[src/rtl/noc_pkg.sv]
// Shared ring-NoC definitions: flit field positions, route tags and the
// global phase encoding used by input controllers and output arbiters.
package noc_pkg;

    localparam int DATA_W  = 64;
    localparam int VC_BIT  = 63;
    localparam int DIR_BIT = 62;
    localparam int HOP_MSB = 55;
    localparam int HOP_LSB = 48;
    localparam int HOP_W   = HOP_MSB - HOP_LSB + 1;

    // Where a buffered flit goes next: onward along the ring or to the local PE.
    typedef enum logic {
        ROUTE_FWD = 1'b0,
        ROUTE_PE  = 1'b1
    } route_t;

    // Global phase: VC0 moves downstream in the odd phase, VC1 in the even one.
    localparam logic PHASE_ODD  = 1'b0;
    localparam logic PHASE_EVEN = 1'b1;

    // Return the flit with its hop field reduced by one; all other bits kept.
    function automatic logic [DATA_W-1:0] hop_dec(input logic [DATA_W-1:0] flit);
        logic [DATA_W-1:0] res;
        res = flit;
        res[HOP_MSB:HOP_LSB] = flit[HOP_MSB:HOP_LSB] - HOP_W'(1);
        return res;
    endfunction

endpackage

[src/rtl/vc_slot.sv]
// One-flit buffer for a single virtual channel: holds the flit, its valid
// bit and its route tag. The hop field is decremented at load time for
// flits that continue along the ring.
import noc_pkg::*;

module vc_slot (
    input  logic              clk,
    input  logic              reset,
    input  logic              load,
    input  logic              clear,
    input  logic [DATA_W-1:0] din,
    output logic              valid,
    output route_t            tag,
    output logic [DATA_W-1:0] dout
);

    logic hop_zero;
    assign hop_zero = (din[HOP_MSB:HOP_LSB] == '0);

    // Slot register: load wins over clear; data is held after release.
    always_ff @(posedge clk) begin
        // NOTE: sequential state uses <= so every register samples pre-edge values.
        if (reset) begin
            valid <= 1'b0;
            tag   <= ROUTE_FWD;
            // NOTE: the data buffer is reset too, so dout reads as zero until the first flit.
            dout  <= '0;
        end else if (load) begin
            valid <= 1'b1;
            if (hop_zero) begin
                tag  <= ROUTE_PE;
                dout <= din;
            end else begin
                tag  <= ROUTE_FWD;
                dout <= hop_dec(din);
            end
        end else if (clear) begin
            valid <= 1'b0;
        end
    end

endmodule

[src/rtl/ring_input_ctrl.sv]
// Input-channel controller for one ring router port. Buffers one flit per
// VC, handshakes with upstream via si/ri, raises per-VC requests in the
// phase that VC is allowed to move, and releases a slot on its grant pulse.
import noc_pkg::*;

module ring_input_ctrl (
    input  logic              clk,
    input  logic              reset,
    input  logic              state,
    input  logic              si,
    input  logic [DATA_W-1:0] di,
    output logic              ri,
    output logic              req_fwd_vc0,
    output logic              req_fwd_vc1,
    output logic              req_pe_vc0,
    output logic              req_pe_vc1,
    output logic [DATA_W-1:0] dout_vc0,
    output logic [DATA_W-1:0] dout_vc1,
    input  logic              gnt_vc0,
    input  logic              gnt_vc1,
    output logic              err,
    output logic [15:0]       acc_cnt
);

    logic [1:0] valid;
    logic [1:0] load;
    logic [1:0] clear;
    logic [1:0] gnt;
    route_t     tag0;
    route_t     tag1;
    logic       wr_vc;
    logic       legal_vc;
    logic       accept;
    logic       bad_send;
    logic       wr_gnt_clash;

    // Upstream may only fill the VC that is not moving downstream this phase.
    assign ri       = ~valid[~state];
    assign wr_vc    = di[VC_BIT];
    assign legal_vc = (wr_vc != state);
    assign accept   = si & ri & legal_vc;
    assign bad_send = si & (~ri | ~legal_vc);

    assign gnt   = {gnt_vc1, gnt_vc0};
    assign load  = {accept & wr_vc, accept & ~wr_vc};
    // Grants on empty slots are ignored; they only release a held flit.
    assign clear = gnt & valid;
    assign wr_gnt_clash = |(load & gnt);

    vc_slot u_slot_vc0 (
        .clk   (clk),
        .reset (reset),
        .load  (load[0]),
        .clear (clear[0]),
        .din   (di),
        .valid (valid[0]),
        .tag   (tag0),
        .dout  (dout_vc0)
    );

    vc_slot u_slot_vc1 (
        .clk   (clk),
        .reset (reset),
        .load  (load[1]),
        .clear (clear[1]),
        .din   (di),
        .valid (valid[1]),
        .tag   (tag1),
        .dout  (dout_vc1)
    );

    // Per-VC requests, only in the phase in which that VC may move.
    always_comb begin
        // NOTE: every output gets a default first so no latch is inferred.
        req_fwd_vc0 = 1'b0;
        req_pe_vc0  = 1'b0;
        req_fwd_vc1 = 1'b0;
        req_pe_vc1  = 1'b0;
        if (valid[0] && state == PHASE_ODD) begin
            req_fwd_vc0 = (tag0 == ROUTE_FWD);
            req_pe_vc0  = (tag0 == ROUTE_PE);
        end
        if (valid[1] && state == PHASE_EVEN) begin
            req_fwd_vc1 = (tag1 == ROUTE_FWD);
            req_pe_vc1  = (tag1 == ROUTE_PE);
        end
    end

    // Sticky protocol error: illegal send, or a grant colliding with a write.
    always_ff @(posedge clk) begin
        if (reset) begin
            err <= 1'b0;
        end else if (bad_send || wr_gnt_clash) begin
            err <= 1'b1;
        end
    end

    // Saturating count of accepted flits.
    always_ff @(posedge clk) begin
        if (reset) begin
            acc_cnt <= '0;
        end else if (accept && acc_cnt != 16'hFFFF) begin
            acc_cnt <= acc_cnt + 16'd1;
        end
    end

endmodule

[config.mk]
export PLATFORM = ihp-sg13g2
export DESIGN_NAME = ring_input_ctrl
export DESIGN_NICKNAME = d
export VERILOG_FILES = /design/src/rtl/noc_pkg.sv /design/src/rtl/vc_slot.sv /design/src/rtl/ring_input_ctrl.sv
export SDC_FILE = /design/constraint.sdc
export NUM_CORES = 1
export LEC_CHECK = 0
export ABC_AREA = 1
export BUFFER_PORTS_ARGS = -buffer_cell sg13g2_buf_2
export CAP_MARGIN = 20
export CORE_ASPECT_RATIO = 0.5
export CORE_MARGIN = 22
export CORE_UTILIZATION = 56
export DETAILED_ROUTE_END_ITERATION = 16
export PLACE_DENSITY = 0.88
export SLEW_MARGIN = 20
export SYNTH_ARGS = -nofsm -noshare
export SYNTH_HDL_FRONTEND = slang
export SYNTH_SLANG_ARGS = --single-unit
[constraint.sdc]
create_clock -name clk -period 2.3 [get_ports clk]
set_input_delay 0.115 -clock clk [delete_from_list [all_inputs] [get_ports clk]]
set_output_delay 0.115 -clock clk [all_outputs]
set_load 0.005 [all_outputs]
Word-level counts from Yosys, hierarchy flattened:

Index checks and enable logic that the tools add are counted.

* bits in registers: 149
* bits of input ports: 70
* output and inout port bits: 150
* logic and storage cells: 47

* add/subtract/negate cells: 2
* order comparisons: 1
* equal/unequal tests: 2
* mux-type cells: 12
* bitwise gates (word level): 14
* reductions and logical operators: 8

Operators with widths (number)
* two-way mux 56 bit: 1
* adder 16 x 1 -> 16 bit (second input constant): 1
* inequality test 16 bit (second input constant): 1
* two-way mux 1 bit: 11
* logical NOT 8 bit: 1
* subtractor 8 x 1 -> 8 bit (second input constant): 1
* inverter 1 bit: 6
* AND 1 bit: 5
* AND 2 bit: 2
* nonzero test 2 bit: 2
* logical AND 1 bit: 3
* less-than comparator 1 x 2 -> 1 bit (second input constant): 1
* OR reduction 2 bit: 1
* logical OR 1 bit: 1
* inequality test 1 bit: 1
* bitwise OR 1 bit: 1

Depth between registers and ports, before layout:

Gate-level depths: netlist of the first run.

* depth in word-level cells: 10
* gate-level depth with buffers: 12
* depth with buffers taken out: 11

Cells and area by module:

Synthesis of the first run repeated with hierarchy kept, for this count alone.

* cells, all modules: 749
* area total of the unflattened synthesis: 12229.0 µm²

By module, submodules not included
* vc_slot: times used 2, cells each 306, area an instance 5191.0 µm², seq. area each 3233.3 µm²
* ring_input_ctrl: times used 1, cells each 137, area an instance 1847.0 µm², seq. area each 832.8 µm²

Worst setup path after synthesis of the first run:

OpenSTA, ideal clock, no wires.

* path type: reg-to-reg
* start point: reg acc_cnt[2]
* end point: reg acc_cnt[0]
* library setup time: 0.124 ns
* arrival: 1.313 ns
* data required time: 2.176 ns
* slack: 0.863 ns
* cell stages (with the launch flop): 13
* path buffers: 2
* clock period less this slack: 1.437 ns
* path through: dfrbpq_1 > inv_1 > nor3_2 > nand4_1 > nor3_2 > nand3_1 > nor3_2 > nand3_1 > buf_4 > buf_8 > nand2_1 > nand2_2 > a21oi_2

* cells in the longest elaborated chain, start to end: 2

RTL lines
* from (decl): RTL line ring_input_ctrl.sv:22 `output logic [15:0] acc_cnt`
* from (signal assigned): RTL line ring_input_ctrl.sv:103 `acc_cnt <= acc_cnt + 16'd1;`
* inequality test 16 bit: RTL line ring_input_ctrl.sv:102 `end else if (accept && acc_cnt != 16'hFFFF) begin`
* logical AND 1 bit: RTL line ring_input_ctrl.sv:102

No other way between the ends.
A chain may end at the register's enable or synchronous reset.

Final worst setup path of the first run:

* start point: reg acc_cnt[1]
* end point: reg acc_cnt[4]

* cells in the longest elaborated chain, start to end: 2
* elaborated cells between the ends (all ways): 3
* those cells by class: 1 x add/sub; 1 x eq/ne; 1 x reduce/logical

RTL lines
* parallel branches: the longest is 2 deep, another holds adder 16 x 1 -> 16 bit

Parallel ways; which one is timed is not known.

==> flow_summary.html, run 1 <==
<table>
<tr><th>Metric</th><th>Value</th></tr>
<tr><th colspan="2">Run status</th></tr>
<tr><td>Violations in the final reports</td><td>max-fanout violations</td></tr>
<tr><td>Run status</td><td>complete, but fails checks</td></tr>
<tr><th colspan="2">Logic synthesis</th></tr>
<tr><td>Leading cell types by count after synthesis</td><td>149 x dfrbpq_1, 143 x a21oi_1, 135 x o21ai_1</td></tr>
<tr><td>Top-area cell type share of the netlist area</td><td>about 63%</td></tr>
<tr><td>Synthesized area</td><td>11700 µm²</td></tr>
<tr><td>Dominant register cell in the synthesized netlist</td><td>dfrbpq_1</td></tr>
<tr><td>Largest area contributor in the synthesized netlist</td><td>dfrbpq_1</td></tr>
<tr><td>Share of the yosys chip area belonging to registers</td><td>approximately 63%</td></tr>
<tr><td>Unique masters post-synth</td><td>27</td></tr>
<tr><td>Syn avg cell area</td><td>17.8 µm²</td></tr>
<tr><td>Warnings, synthesis</td><td>1</td></tr>
<tr><td>Yosys reg bits</td><td>149</td></tr>
<tr><td>Top cells by area, synth</td><td>dfrbpq_1 63%, a21oi_1 11%, o21ai_1 11%</td></tr>
<tr><td>Number of standard cells after synthesis</td><td>656</td></tr>
<tr><td>Leading cell type by number of instances after synthesis</td><td>dfrbpq_1</td></tr>
<tr><th colspan="2">Die</th></tr>
<tr><td>Tap Cells</td><td>0</td></tr>
<tr><td>CORE AREA</td><td>20000 µm²</td></tr>
<tr><td>Width of the chip</td><td>248 µm</td></tr>
<tr><td>Row cnt</td><td>26</td></tr>
<tr><td>Number of top-level design ports</td><td>220</td></tr>
<tr><td>Vertical extent of the die</td><td>146 µm</td></tr>
<tr><td>Floorplan die area</td><td>36200 µm²</td></tr>
<tr><td>Starting utilization of the core area</td><td>about 58%</td></tr>
<tr><th colspan="2">Route</th></tr>
<tr><td>DRT Wirelength</td><td>34100 µm</td></tr>
<tr><td>Initial drt markers</td><td>700</td></tr>
<tr><td>Count of vias placed by the detailed router</td><td>6886</td></tr>
<tr><td>DRC viols</td><td>0</td></tr>
<tr><td>Via-per-instance ratio</td><td>5.87</td></tr>
<tr><td>Final antenna-violating net count</td><td>0</td></tr>
<tr><td>First-pass detailed-route iteration total</td><td>5</td></tr>
<tr><td>Average wire length per cell after detail routing</td><td>29.0 µm</td></tr>
<tr><th colspan="2">STA</th></tr>
<tr><td>Total negative slack for setup checks</td><td>0 ps</td></tr>
<tr><td>Hold Vio Cnt, Final</td><td>0</td></tr>
<tr><td>Final setup fails</td><td>0</td></tr>
<tr><td>Timing-limited maximum frequency</td><td>0.509 GHz</td></tr>
<tr><td>Unrepaired setup endpoints after global routing</td><td>false</td></tr>
<tr><td>Pins Over Slew Limit</td><td>0</td></tr>
<tr><td>Tightest slew margin relative to the limit</td><td>87.1%</td></tr>
<tr><td>Worst-case setup margin in the final layout</td><td>roughly 340 ps</td></tr>
<tr><td>Final clock period utilization by the worst path</td><td>85.4%</td></tr>
<tr><td>Clock skew</td><td>roughly 7.7 ps</td></tr>
<tr><td>Worst-margin pin slew</td><td>323 ps</td></tr>
<tr><td>Shortest period the worst path allows</td><td>1960 ps</td></tr>
<tr><td>Number of max-fanout violations in the final report</td><td>1</td></tr>
<tr><th colspan="2">Global routing</th></tr>
<tr><td>Global routing Metal4 resource utilization</td><td>1.74%</td></tr>
<tr><td>Wire length of the first global-routing pass</td><td>50600 µm</td></tr>
<tr><td>Pin count of the biggest net entering global routing</td><td>17</td></tr>
<tr><td>Highest-utilization routing layer at the global route stage</td><td>Metal2</td></tr>
<tr><td>Metal2 capacity usage during global routing</td><td>34.8%</td></tr>
<tr><td>Number of antenna violations at the first check in global routing</td><td>0</td></tr>
<tr><td>Global-route total usage across every layer</td><td>between 10% and 20%</td></tr>
<tr><td>GRT overflow</td><td>0</td></tr>
<tr><td>Metal3 usage in global routing</td><td>15.0%</td></tr>
<tr><td>Vias in the first global route</td><td>6676</td></tr>
<tr><th colspan="2">Min path</th></tr>
<tr><td>Worst hold path depth</td><td>3</td></tr>
<tr><td>Endpoint of the worst hold-timing path</td><td>u_slot_vc0.dout[55]</td></tr>
<tr><td>Hold Crit Start</td><td>di[54]</td></tr>
<tr><td>Path category of the worst min-delay check</td><td>in2reg</td></tr>
<tr><th colspan="2">Worst setup path</th></tr>
<tr><td>Cell chain of the critical path</td><td>nand2_2 -&gt; nor3_2 -&gt; nand4_1 -&gt; nor3_2 -&gt; nand3_1 -&gt; nor3_2 -&gt; nand3_1 -&gt; buf_1 -&gt; nand2_1 -&gt; nand2_1 -&gt; a21oi_1</td></tr>
<tr><td>Worst EP arrival</td><td>~2200 ps</td></tr>
<tr><td>Critical Path RT</td><td>roughly 2500 ps</td></tr>
<tr><td>Reg2reg start</td><td>acc_cnt[1]</td></tr>
<tr><td>Combined buffer and inverter count along the critical path</td><td>1</td></tr>
<tr><td>Slowest stage cell on the critical path</td><td>nand3_1</td></tr>
<tr><td>Crit path top cell by count</td><td>nor3_2</td></tr>
<tr><td>Peak per-stage delay on the critical path</td><td>290 ps</td></tr>
<tr><td>Startpoint Class</td><td>flip-flop</td></tr>
<tr><td>Slack of the worst reg-to-reg path</td><td>340 ps</td></tr>
<tr><td>Worst Path Class, Setup</td><td>reg2reg</td></tr>
<tr><td>R2R Path End</td><td>acc_cnt[4]</td></tr>
<tr><td>CP max FO</td><td>8</td></tr>
<tr><td>Top cell family by delay on the critical path</td><td>simple AND/OR/NAND/NOR gates</td></tr>
<tr><td>Endpoint kind of the worst setup timing path</td><td>flip-flop</td></tr>
<tr><td>Number of cell instances on the worst register-to-register path</td><td>11</td></tr>
<tr><th colspan="2">Clock network</th></tr>
<tr><td>Cell chosen for the clock root</td><td>buf_8</td></tr>
<tr><td>Number of buffers on the longest clock path</td><td>3</td></tr>
<tr><td>Number of gates given a new drive strength after cts</td><td>0</td></tr>
<tr><td>Clock transition at the register clock pins on the worst setup and hold paths after CTS</td><td>30 ps</td></tr>
<tr><td>Number of setup buffers added after CTS</td><td>0</td></tr>
<tr><td>Clock tree from TritonCTS</td><td>done</td></tr>
<tr><td>Worst-Skew Late Latency</td><td>around 370 ps</td></tr>
<tr><td>Number of levels in the clock H-tree</td><td>5</td></tr>
<tr><td>Number of clock sinks</td><td>149</td></tr>
<tr><td>Inserted Clock Buffers</td><td>between 40 and 50</td></tr>
<tr><th colspan="2">Power</th></tr>
<tr><td>Total chip power</td><td>roughly 0.0073 W</td></tr>
<tr><td>IR drop worst, VDD</td><td>7.77 mV</td></tr>
<tr><td>Leakage power</td><td>between 300 and 400 nW</td></tr>
<tr><td>Power per cell area</td><td>about 420 nW/µm²</td></tr>
<tr><th colspan="2">Cells and area</th></tr>
<tr><td>Share of final-layout standard cells stronger than drive strength 1</td><td>approximately 25%</td></tr>
<tr><td>Number of diodes</td><td>0</td></tr>
<tr><td>Area of the multi-input gates</td><td>3460 µm²</td></tr>
<tr><td>Fill cell instance count of the final layout</td><td>between 600 and 700</td></tr>
<tr><td>Final instance area</td><td>approximately 17000 µm²</td></tr>
<tr><td>Final Net Count</td><td>1235</td></tr>
<tr><td>Relative area change from synthesis to final layout</td><td>49.8%</td></tr>
<tr><td>Post-route core utilization</td><td>87.2%</td></tr>
<tr><td>Register area</td><td>~7300 µm²</td></tr>
<tr><th colspan="2">Placed design</th></tr>
<tr><td>Detailed placer's ending HPWL</td><td>22600 µm</td></tr>
<tr><td>Total placed instance area</td><td>14900 µm²</td></tr>
<tr><td>Number of port buffers</td><td>219</td></tr>
<tr><td>Final GP Congestion</td><td>0.589</td></tr>
<tr><td>Post-Place Worst Slack</td><td>between 400 and 500 ps</td></tr>
<tr><th colspan="2">Flow run</th></tr>
<tr><td>Max Cap Viol</td><td>0</td></tr>
</table>
worst max path at each step:
stage | from | to | slack (ps) | cells after the start
finish | acc_cnt[1] | acc_cnt[4] | 340 | 11
global route | u_slot_vc1.valid | u_slot_vc1.dout[47] | 170 | 12
CTS | acc_cnt[2] | acc_cnt[4] | 390 | 11
detailed placement | acc_cnt[2] | acc_cnt[4] | 430 | 11
global placement | u_slot_vc1.valid | u_slot_vc1.dout[49] | 550 | 12
floorplan | acc_cnt[2] | acc_cnt[0] | 860 | 12
timing repair:
action / CTS / global route
endpoints found under the setup margin: 0 / 0
endpoints found under the hold margin: 119 / 0
hold buffers: 62 / 0
metal layers:
| metal | part of all wire [%] | wire, µm |
|---|---|---|
| Metal2 | 57 | 19400 |
| Metal3 | 34 | 11600 |
| Metal4 | 8.7 | 2950 |
| Metal5 | 0.065 | 22 |
state kept, by name, indices dropped and copies added, names as in the netlist:
register and flops:
acc_cnt 16, err 1, u_slot_vc0.dout 64, u_slot_vc0.tag 1, u_slot_vc0.valid 1, u_slot_vc1.dout 64, u_slot_vc1.tag 1, u_slot_vc1.valid 1
where the power goes:
part | internal [W] | switching [W] | total [W]
Combinational | 0.000224 | 0.000276 | 0.000500
Clock | 0.00208 | 0.000965 | 0.00304
Sequential | 0.00368 | 0.0000556 | 0.00374
Total | 0.00598 | 0.00130 | 0.00728
metrics by stage:
step	hold WS [ps]	cells
after global routing	103	1174
after CTS	26.0	1174
after floorplan	171	804
final	84.9	1174
after detailed placement	298	1052
after global placement	284	1052
cell type report:
class / count / share of cell area, %
clock buffers: 49 / 8.62
repair buffers: 358 / 20.6
tie cells: 149 / 6.20
clock inverters: 11 / 0.343
flip-flops and latches: 149 / 41.8
multi-input cells: 374 / 19.8
inverters: 84 / 2.62
cell families after synthesis:
family	synth area share, %
other cells	0.0623
compound gates	22.7
buf+inv	7.58
simple gates	6.48
flops	62.7
xor+xnor	0.498
worst reg2reg max path, delay by kind of cell (launching register included):
kind	cells	stage delay, ps
buf+inv	1	210
compound gates	1	70
flops	1	220
simple gates	9	1330
placed cells by master, fill, tap and decap left out, types with 5 or more instances in the layout:
master         netlist  routed
buf_2               13     226
nand2_2             10      10
nand3_1             11      11
o21ai_1            135     135
buf_8                2      34
inv_1               84      95
a21oi_1            143     143
nor2b_1              5       5
buf_1               30      69
a21oi_2              7       7
nor2_1              14      14
tiehi                1     149
dlygate4sd3_1        0      62
dfrbpq_1           149     149
nor3_1               7       7
nand2_1             21      21
buf_16               0      16
Note: power is estimated with default switching activity, not from simulation.
==> inputs of run 2 (changes only) <==
--- a/config.mk
+++ b/config.mk
@@ -11,7 +11,9 @@
 export CORE_ASPECT_RATIO = 0.5
 export CORE_MARGIN = 22
 export CORE_UTILIZATION = 56
+export CTS_CLUSTER_DIAMETER = 120
 export DETAILED_ROUTE_END_ITERATION = 16
+export MAX_ROUTING_LAYER = Metal4
 export PLACE_DENSITY = 0.88
 export SLEW_MARGIN = 20
 export SYNTH_ARGS = -nofsm -noshare
==> flow_summary.html, run 2 (synthesis results as in run 1) <==
<table>
<tr><th>Metric</th><th>Value</th></tr>
<tr><th colspan="2">Global routing</th></tr>
<tr><td>Number of antenna violations at the first check in global routing</td><td>0</td></tr>
<tr><td>Pin count of the biggest net entering global routing</td><td>17</td></tr>
<tr><td>Global routing Metal4 resource utilization</td><td>~1.6%</td></tr>
<tr><td>GRT overflow</td><td>0</td></tr>
<tr><td>Global-route total usage across every layer</td><td>17.0%</td></tr>
<tr><td>Metal3 usage in global routing</td><td>15.0%</td></tr>
<tr><td>Metal2 capacity usage during global routing</td><td>34.9%</td></tr>
<tr><td>Wire length of the first global-routing pass</td><td>50900 µm</td></tr>
<tr><td>Highest-utilization routing layer at the global route stage</td><td>Metal2</td></tr>
<tr><td>Vias in the first global route</td><td>between 6000 and 7000</td></tr>
<tr><th colspan="2">Clock network</th></tr>
<tr><td>Number of setup buffers added after CTS</td><td>0</td></tr>
<tr><td>Number of clock sinks</td><td>149</td></tr>
<tr><td>Number of gates given a new drive strength after cts</td><td>0</td></tr>
<tr><td>Number of levels in the clock H-tree</td><td>5</td></tr>
<tr><td>Number of buffers on the longest clock path</td><td>3</td></tr>
<tr><td>Clock tree from TritonCTS</td><td>done</td></tr>
<tr><td>Inserted Clock Buffers</td><td>49</td></tr>
<tr><td>Cell chosen for the clock root</td><td>buf_8</td></tr>
<tr><td>Worst-Skew Late Latency</td><td>about 370 ps</td></tr>
<tr><td>Number of buffers inserted for hold repair after clock tree synthesis</td><td>62</td></tr>
<tr><td>Clock transition at the register clock pins on the worst setup and hold paths after CTS</td><td>~30 ps</td></tr>
<tr><th colspan="2">Worst setup path</th></tr>
<tr><td>Startpoint Class</td><td>flip-flop</td></tr>
<tr><td>Peak per-stage delay on the critical path</td><td>between 200 and 250 ps</td></tr>
<tr><td>Slowest stage cell on the critical path</td><td>nand2_1</td></tr>
<tr><td>Cell chain of the critical path</td><td>nor2_1 -&gt; a21oi_1 -&gt; a21oi_1 -&gt; nand2_1 -&gt; inv_1 -&gt; nand2_1 -&gt; inv_1 -&gt; buf_1 -&gt; buf_2 -&gt; buf_1 -&gt; o21ai_1 -&gt; a21oi_1</td></tr>
<tr><td>Crit path top cell by count</td><td>a21oi_1</td></tr>
<tr><td>Endpoint kind of the worst setup timing path</td><td>flip-flop</td></tr>
<tr><td>Combined buffer and inverter count along the critical path</td><td>5</td></tr>
<tr><td>Top cell family by delay on the critical path</td><td>buffers and inverters</td></tr>
<tr><td>Worst Path Class, Setup</td><td>reg2reg</td></tr>
<tr><td>CP max FO</td><td>8</td></tr>
<tr><td>Worst EP arrival</td><td>between 2000 and 2500 ps</td></tr>
<tr><td>Critical Path RT</td><td>between 2000 and 3000 ps</td></tr>
<tr><th colspan="2">Die</th></tr>
<tr><td>Tap Cells</td><td>0</td></tr>
<tr><td>Floorplan die area</td><td>between 30000 and 40000 µm²</td></tr>
<tr><td>Row cnt</td><td>26</td></tr>
<tr><td>Starting utilization of the core area</td><td>between 50% and 60%</td></tr>
<tr><td>Number of top-level design ports</td><td>220</td></tr>
<tr><td>Vertical extent of the die</td><td>146 µm</td></tr>
<tr><td>CORE AREA</td><td>20000 µm²</td></tr>
<tr><td>Width of the chip</td><td>248 µm</td></tr>
<tr><th colspan="2">STA</th></tr>
<tr><td>Tightest slew margin relative to the limit</td><td>between 80 and 90%</td></tr>
<tr><td>Unrepaired setup endpoints after global routing</td><td>false</td></tr>
<tr><td>Timing-limited maximum frequency</td><td>0.500 GHz</td></tr>
<tr><td>Shortest period the worst path allows</td><td>~2000 ps</td></tr>
<tr><td>Hold Vio Cnt, Final</td><td>0</td></tr>
<tr><td>Number of max-fanout violations in the final report</td><td>1</td></tr>
<tr><td>Clock skew</td><td>6.70 ps</td></tr>
<tr><td>Worst-case setup margin in the final layout</td><td>302 ps</td></tr>
<tr><td>Total negative slack for setup checks</td><td>0 ps</td></tr>
<tr><td>Final clock period utilization by the worst path</td><td>86.9%</td></tr>
<tr><td>Pins Over Slew Limit</td><td>0</td></tr>
<tr><td>Final setup fails</td><td>0</td></tr>
<tr><td>Worst-margin pin slew</td><td>326 ps</td></tr>
<tr><th colspan="2">Cells and area</th></tr>
<tr><td>Final Net Count</td><td>1235</td></tr>
<tr><td>Share of final-layout standard cells stronger than drive strength 1</td><td>25.5%</td></tr>
<tr><td>Fill cell instance count of the final layout</td><td>about 620</td></tr>
<tr><td>Most frequent standard cell in the layout excluding fill and tap cells</td><td>buf_2</td></tr>
<tr><td>Commonest cells after routing, fill and taps aside</td><td>226 x buf_2, 149 x dfrbpq_1, 149 x tiehi, 143 x a21oi_1, 135 x o21ai_1</td></tr>
<tr><td>Relative area change from synthesis to final layout</td><td>49.8%</td></tr>
<tr><td>Number of diodes</td><td>0</td></tr>
<tr><td>Register area</td><td>between 7000 and 8000 µm²</td></tr>
<tr><td>Largest regs</td><td>u_slot_vc0.dout (64), u_slot_vc1.dout (64), acc_cnt (16)</td></tr>
<tr><td>Area of the multi-input gates</td><td>3460 µm²</td></tr>
<tr><th colspan="2">Run status</th></tr>
<tr><td>Run status</td><td>complete, but fails checks</td></tr>
<tr><td>Violations in the final reports</td><td>max-fanout violations</td></tr>
<tr><th colspan="2">Route</th></tr>
<tr><td>Initial drt markers</td><td>between 500 and 600</td></tr>
<tr><td>DRT Wirelength</td><td>34100 µm</td></tr>
<tr><td>Via-per-instance ratio</td><td>5.83</td></tr>
<tr><td>First-pass detailed-route iteration total</td><td>5</td></tr>
<tr><td>Count of vias placed by the detailed router</td><td>roughly 6800</td></tr>
<tr><td>DRC viols</td><td>0</td></tr>
<tr><td>Average wire length per cell after detail routing</td><td>between 20 and 30 µm</td></tr>
<tr><td>Final antenna-violating net count</td><td>0</td></tr>
<tr><th colspan="2">Placed design</th></tr>
<tr><td>Detailed placer's ending HPWL</td><td>approximately 23000 µm</td></tr>
<tr><td>Number of port buffers</td><td>~220</td></tr>
<tr><td>Final GP Congestion</td><td>0.727</td></tr>
<tr><td>Post-Place Worst Slack</td><td>430 ps</td></tr>
<tr><th colspan="2">Min path</th></tr>
<tr><td>Path category of the worst min-delay check</td><td>in2reg</td></tr>
<tr><th colspan="2">Power</th></tr>
<tr><td>Power per cell area</td><td>417 nW/µm²</td></tr>
<tr><td>IR drop worst, VDD</td><td>7.79 mV</td></tr>
<tr><td>Leakage power</td><td>326 nW</td></tr>
<tr><th colspan="2">Flow run</th></tr>
<tr><td>Max Cap Viol</td><td>0</td></tr>
</table>
run 2: per-layer routing:
metal | share of wire (%) | wire length, µm
Metal3 | 35 | 11800
Metal4 | 8.2 | 2810
Metal2 | 57 | 19500
Metal5 | 0 | 0
run 2: cell type report:
cell class | instances | area share [%]
clock buffer | 49 | 8.62
clock inverter | 11 | 0.343
inverter | 84 | 2.62
multi-input combinational | 374 | 19.8
sequential | 149 | 41.8
tie | 149 | 6.20
timing repair buffer | 358 | 20.6
run 2: final timing paths:
check,start,endpoint,slack [ps],cells past startpoint
worst max-delay path,u_slot_vc1.valid,u_slot_vc1.dout[47],300,12
worst min-delay path,di[54],u_slot_vc1.dout[55],90,3
worst max register to register,u_slot_vc1.valid,u_slot_vc1.dout[47],300,12
worst min register to register,u_slot_vc1.dout[63],u_slot_vc1.dout[63],320,2
run 2: power by group:
group | switching (W) | internal, W
clock | 0.000963 | 0.00208
sequential | 0.0000558 | 0.00368
combinational | 0.000277 | 0.000224
total | 0.00130 | 0.00598
run 2: per-stage QoR:
step | cells | util [%] | hold WS, ps | total power [W] | instance area, µm²
3_3_place_gp | 1052 | 74.4 | 284 | 0.00415 | 14900
5_1_grt | 1174 | 87.2 | 103 | 0.00743 | 17400
6_report | 1174 | 87.2 | 87.1 | 0.00728 | 17400
3_5_place_dp | 1052 | 74.4 | 298 | 0.00416 | 14900
4_1_cts | 1174 | 87.2 | 26.0 | 0.00722 | 17400
2_1_floorplan | 804 | - | 171 | 0.00394 | 12700
run 2: worst register-to-register path: cells and delay by family (launching register included):
kind            cells  stage delay, ps
flops               1             200
simple gates        3             420
buf+inv             5             840
compound gates      4             400
==> inputs of run 3 (changes only) <==
--- a/config.mk
+++ b/config.mk
@@ -5,16 +5,16 @@
 export SDC_FILE = /design/constraint.sdc
 export NUM_CORES = 1
 export LEC_CHECK = 0
-export ABC_AREA = 1
 export BUFFER_PORTS_ARGS = -buffer_cell sg13g2_buf_2
 export CAP_MARGIN = 20
 export CORE_ASPECT_RATIO = 0.5
 export CORE_MARGIN = 22
-export CORE_UTILIZATION = 56
+export CORE_UTILIZATION = 57
+export CTS_BUF_LIST = sg13g2_buf_8
 export CTS_CLUSTER_DIAMETER = 120
 export DETAILED_ROUTE_END_ITERATION = 16
 export MAX_ROUTING_LAYER = Metal4
-export PLACE_DENSITY = 0.88
+export PLACE_DENSITY = 0.89
 export SLEW_MARGIN = 20
 export SYNTH_ARGS = -nofsm -noshare
 export SYNTH_HDL_FRONTEND = slang
==> flow_summary.html, run 3 <==
<table>
<tr><th>Metric</th><th>Value</th></tr>
<tr><th colspan="2">Worst setup path</th></tr>
<tr><td>Critical Path RT</td><td>2470 ps</td></tr>
<tr><td>Worst Path Class, Setup</td><td>reg2reg</td></tr>
<tr><td>Endpoint kind of the worst setup timing path</td><td>flip-flop</td></tr>
<tr><td>CP max FO</td><td>8</td></tr>
<tr><td>Worst EP arrival</td><td>roughly 1700 ps</td></tr>
<tr><td>Startpoint Class</td><td>flip-flop</td></tr>
<tr><th colspan="2">Clock network</th></tr>
<tr><td>Inserted Clock Buffers</td><td>49</td></tr>
<tr><td>Number of buffers on the longest clock path</td><td>3</td></tr>
<tr><td>Clock transition at the register clock pins on the worst setup and hold paths after CTS</td><td>30 ps</td></tr>
<tr><td>Clock tree from TritonCTS</td><td>done</td></tr>
<tr><td>Number of clock sinks</td><td>149</td></tr>
<tr><td>Cell chosen for the clock root</td><td>buf_8</td></tr>
<tr><td>Worst-Skew Late Latency</td><td>300 ps</td></tr>
<tr><td>Number of levels in the clock H-tree</td><td>5</td></tr>
<tr><td>Number of gates given a new drive strength after cts</td><td>0</td></tr>
<tr><th colspan="2">Die</th></tr>
<tr><td>Width of the chip</td><td>249 µm</td></tr>
<tr><td>Starting utilization of the core area</td><td>59.5%</td></tr>
<tr><td>Vertical extent of the die</td><td>147 µm</td></tr>
<tr><td>Tap Cells</td><td>0</td></tr>
<tr><td>Number of top-level design ports</td><td>between 200 and 250</td></tr>
<tr><td>CORE AREA</td><td>just over 20000 µm²</td></tr>
<tr><td>Row cnt</td><td>26</td></tr>
<tr><td>Floorplan die area</td><td>36500 µm²</td></tr>
<tr><th colspan="2">STA</th></tr>
<tr><td>Timing-limited maximum frequency</td><td>0.670 GHz</td></tr>
<tr><td>Clock skew</td><td>5.34 ps</td></tr>
<tr><td>Unrepaired setup endpoints after global routing</td><td>false</td></tr>
<tr><td>Pins Over Slew Limit</td><td>0</td></tr>
<tr><td>Worst-margin pin slew</td><td>roughly 330 ps</td></tr>
<tr><td>Worst-case setup margin in the final layout</td><td>a little over 800 ps</td></tr>
<tr><td>Total negative slack for setup checks</td><td>0 ps</td></tr>
<tr><td>Tightest slew margin relative to the limit</td><td>86.8%</td></tr>
<tr><td>Final clock period utilization by the worst path</td><td>64.8%</td></tr>
<tr><td>Shortest period the worst path allows</td><td>1490 ps</td></tr>
<tr><td>Final setup fails</td><td>0</td></tr>
<tr><td>Hold Vio Cnt, Final</td><td>0</td></tr>
<tr><td>Number of max-fanout violations in the final report</td><td>1</td></tr>
<tr><th colspan="2">Cells and area</th></tr>
<tr><td>Commonest cells after routing, fill and taps aside</td><td>250 x nand2_1, 220 x buf_2, 149 x dfrbpq_1, 149 x tiehi, 134 x a21oi_1</td></tr>
<tr><td>Share of final-layout standard cells stronger than drive strength 1</td><td>23.0%</td></tr>
<tr><td>Number of diodes</td><td>0</td></tr>
<tr><td>Final instance area</td><td>17100 µm²</td></tr>
<tr><td>Final Net Count</td><td>1260</td></tr>
<tr><td>Most frequent standard cell in the layout excluding fill and tap cells</td><td>nand2_1</td></tr>
<tr><td>Largest regs</td><td>u_slot_vc0.dout (64), u_slot_vc1.dout (64), acc_cnt (16)</td></tr>
<tr><td>Final std cells w/o fill</td><td>~1200</td></tr>
<tr><td>Relative area change from synthesis to final layout</td><td>42.6%</td></tr>
<tr><th colspan="2">Logic synthesis</th></tr>
<tr><td>Synthesized area</td><td>12000 µm²</td></tr>
<tr><td>Leading cell type by number of instances after synthesis</td><td>nand2_1</td></tr>
<tr><td>Syn avg cell area</td><td>16.9 µm²</td></tr>
<tr><td>Largest area contributor in the synthesized netlist</td><td>dfrbpq_1</td></tr>
<tr><td>Number of standard cells after synthesis</td><td>just over 700</td></tr>
<tr><td>Share of the yosys chip area belonging to registers</td><td>60.9%</td></tr>
<tr><td>Top-area cell type share of the netlist area</td><td>60.9%</td></tr>
<tr><td>Top cells by area, synth</td><td>dfrbpq_1 61%, nand2_1 15%, a21oi_1 10%</td></tr>
<tr><td>Warnings, synthesis</td><td>1</td></tr>
<tr><td>Unique masters post-synth</td><td>29</td></tr>
<tr><td>Yosys reg bits</td><td>149</td></tr>
<tr><td>Dominant register cell in the synthesized netlist</td><td>dfrbpq_1</td></tr>
<tr><td>Leading cell types by count after synthesis</td><td>250 x nand2_1, 149 x dfrbpq_1, 134 x a21oi_1</td></tr>
<tr><th colspan="2">Run status</th></tr>
<tr><td>Run status</td><td>complete, but fails checks</td></tr>
<tr><td>Violations in the final reports</td><td>max-fanout violations</td></tr>
<tr><th colspan="2">Route</th></tr>
<tr><td>Final antenna-violating net count</td><td>0</td></tr>
<tr><td>DRC viols</td><td>0</td></tr>
<tr><td>Metal4 Routed Length</td><td>3450 µm</td></tr>
<tr><td>Routed length on Metal3</td><td>11700 µm</td></tr>
<tr><td>Average wire length per cell after detail routing</td><td>a little under 30 µm</td></tr>
<tr><td>Initial drt markers</td><td>623</td></tr>
<tr><td>Routed Metal2 length</td><td>19600 µm</td></tr>
<tr><td>Count of vias placed by the detailed router</td><td>6857</td></tr>
<tr><td>Via-per-instance ratio</td><td>5.72</td></tr>
<tr><td>First-pass detailed-route iteration total</td><td>5</td></tr>
<tr><td>DRT Wirelength</td><td>about 35000 µm</td></tr>
<tr><th colspan="2">Global routing</th></tr>
<tr><td>Vias in the first global route</td><td>6857</td></tr>
<tr><td>Wire length of the first global-routing pass</td><td>roughly 52000 µm</td></tr>
<tr><td>GRT overflow</td><td>0</td></tr>
<tr><td>Global-route total usage across every layer</td><td>between 10% and 20%</td></tr>
<tr><td>Pin count of the biggest net entering global routing</td><td>17</td></tr>
<tr><td>Number of antenna violations at the first check in global routing</td><td>0</td></tr>
<tr><th colspan="2">Placed design</th></tr>
<tr><td>Dpl cells</td><td>1091</td></tr>
<tr><td>Total placed instance area</td><td>~15000 µm²</td></tr>
<tr><td>Number of port buffers</td><td>roughly 220</td></tr>
<tr><td>Post-Place Worst Slack</td><td>approximately 870 ps</td></tr>
<tr><td>Detailed placer's ending HPWL</td><td>24300 µm</td></tr>
<tr><td>Final GP Congestion</td><td>0.679</td></tr>
<tr><th colspan="2">Power</th></tr>
<tr><td>Leakage power</td><td>329 nW</td></tr>
<tr><td>Power per cell area</td><td>377 nW/µm²</td></tr>
<tr><td>IR drop worst, VDD</td><td>around 9.6 mV</td></tr>
<tr><th colspan="2">Flow run</th></tr>
<tr><td>Max Cap Viol</td><td>0</td></tr>
<tr><th colspan="2">Min path</th></tr>
<tr><td>Path category of the worst min-delay check</td><td>in2reg</td></tr>
</table>
==> run 3: cell count changes after synthesis, sizes merged, moves of 8 or more <==
cell and change:
inv -74, nand2 +219, xnor2 +8, nor4 +8, o21ai -133, a21oi -16
nor2 +16
==> run 3: what timing repair did <==
| item | 4_1_cts | 5_1_grt |
|---|---|---|
| hold buffers | 46 | 2 |
| setup buffers | 0 | 0 |
| endpoints found under the setup margin | 0 | 0 |
| hold endpoints to repair | 73 | 3 |
==> run 3: per-layer routing <==
layer | share of wire (%) | track usage, %
Metal2 | 56 | 35.1
Metal3 | 34 | 14.7
Metal4 | 9.9 | 2.65
Metal5 | 0 | -
==> run 3: per-stage QoR <==
| stage | hold WS, ps | power (W) | utilization (%) |
|---|---|---|---|
| after global routing | 2.01 | 0.00660 | 84.9 |
| after global placement | 267 | 0.00395 | 75.0 |
| after floorplan | 221 | 0.00380 | - |
| after CTS | 0.432 | 0.00641 | 84.8 |
| final | 16.4 | 0.00644 | 84.9 |
| after detailed placement | 289 | 0.00396 | 75.0 |
==> run 3: power breakdown <==
| group | switching (W) | internal [W] | total, W |
|---|---|---|---|
| Sequential | 0.0000301 | 0.00361 | 0.00364 |
| Clock | 0.000853 | 0.00157 | 0.00243 |
| Combinational | 0.000215 | 0.000163 | 0.000378 |
| Total | 0.00110 | 0.00534 | 0.00644 |
==> run 3: logic make-up after synthesis <==
kind of cell,share of synthesized area [%]
muxes,0.151
DFF,60.9
and+or+nand+nor,22.3
other,0.0605
AOI/OAI and AO/OA,10.8
xor gates and xnor gates,1.57
buffers and inverters,4.31
==> run 3: area by class of cell <==
cell class              count  area [µm²]
clock buffers              49        1160
clock inverters            11        59.9
fillers                   677        3040
inverters                  10        54.4
multi-input cells         496        4170
flip-flops and latches    149        7300
tie cells                 149        1080
repair buffers            335        3280
==> run 3: path summary, 6_finish.rpt <==
| kind | startpoint | slack, ps | depth (start not counted) | to |
|---|---|---|---|---|
| worst max-delay path | u_slot_vc1.valid | 810 | 7 | u_slot_vc1.dout[32] |
| worst min-delay path | di[34] | 20 | 3 | u_slot_vc1.dout[34] |
| worst min register to register | err | 290 | 2 | err |
| worst max register to register | u_slot_vc1.valid | 810 | 7 | u_slot_vc1.dout[32] |
==> run 3: worst max-delay path, cell delays in order, from the launching register on <==
cell and delay [ps]:
dfrbpq_1 200, nor2b_1 170, nand2_1 260, buf_1 190, buf_1 170, buf_1 190, nand2_1 70, a21oi_1 100
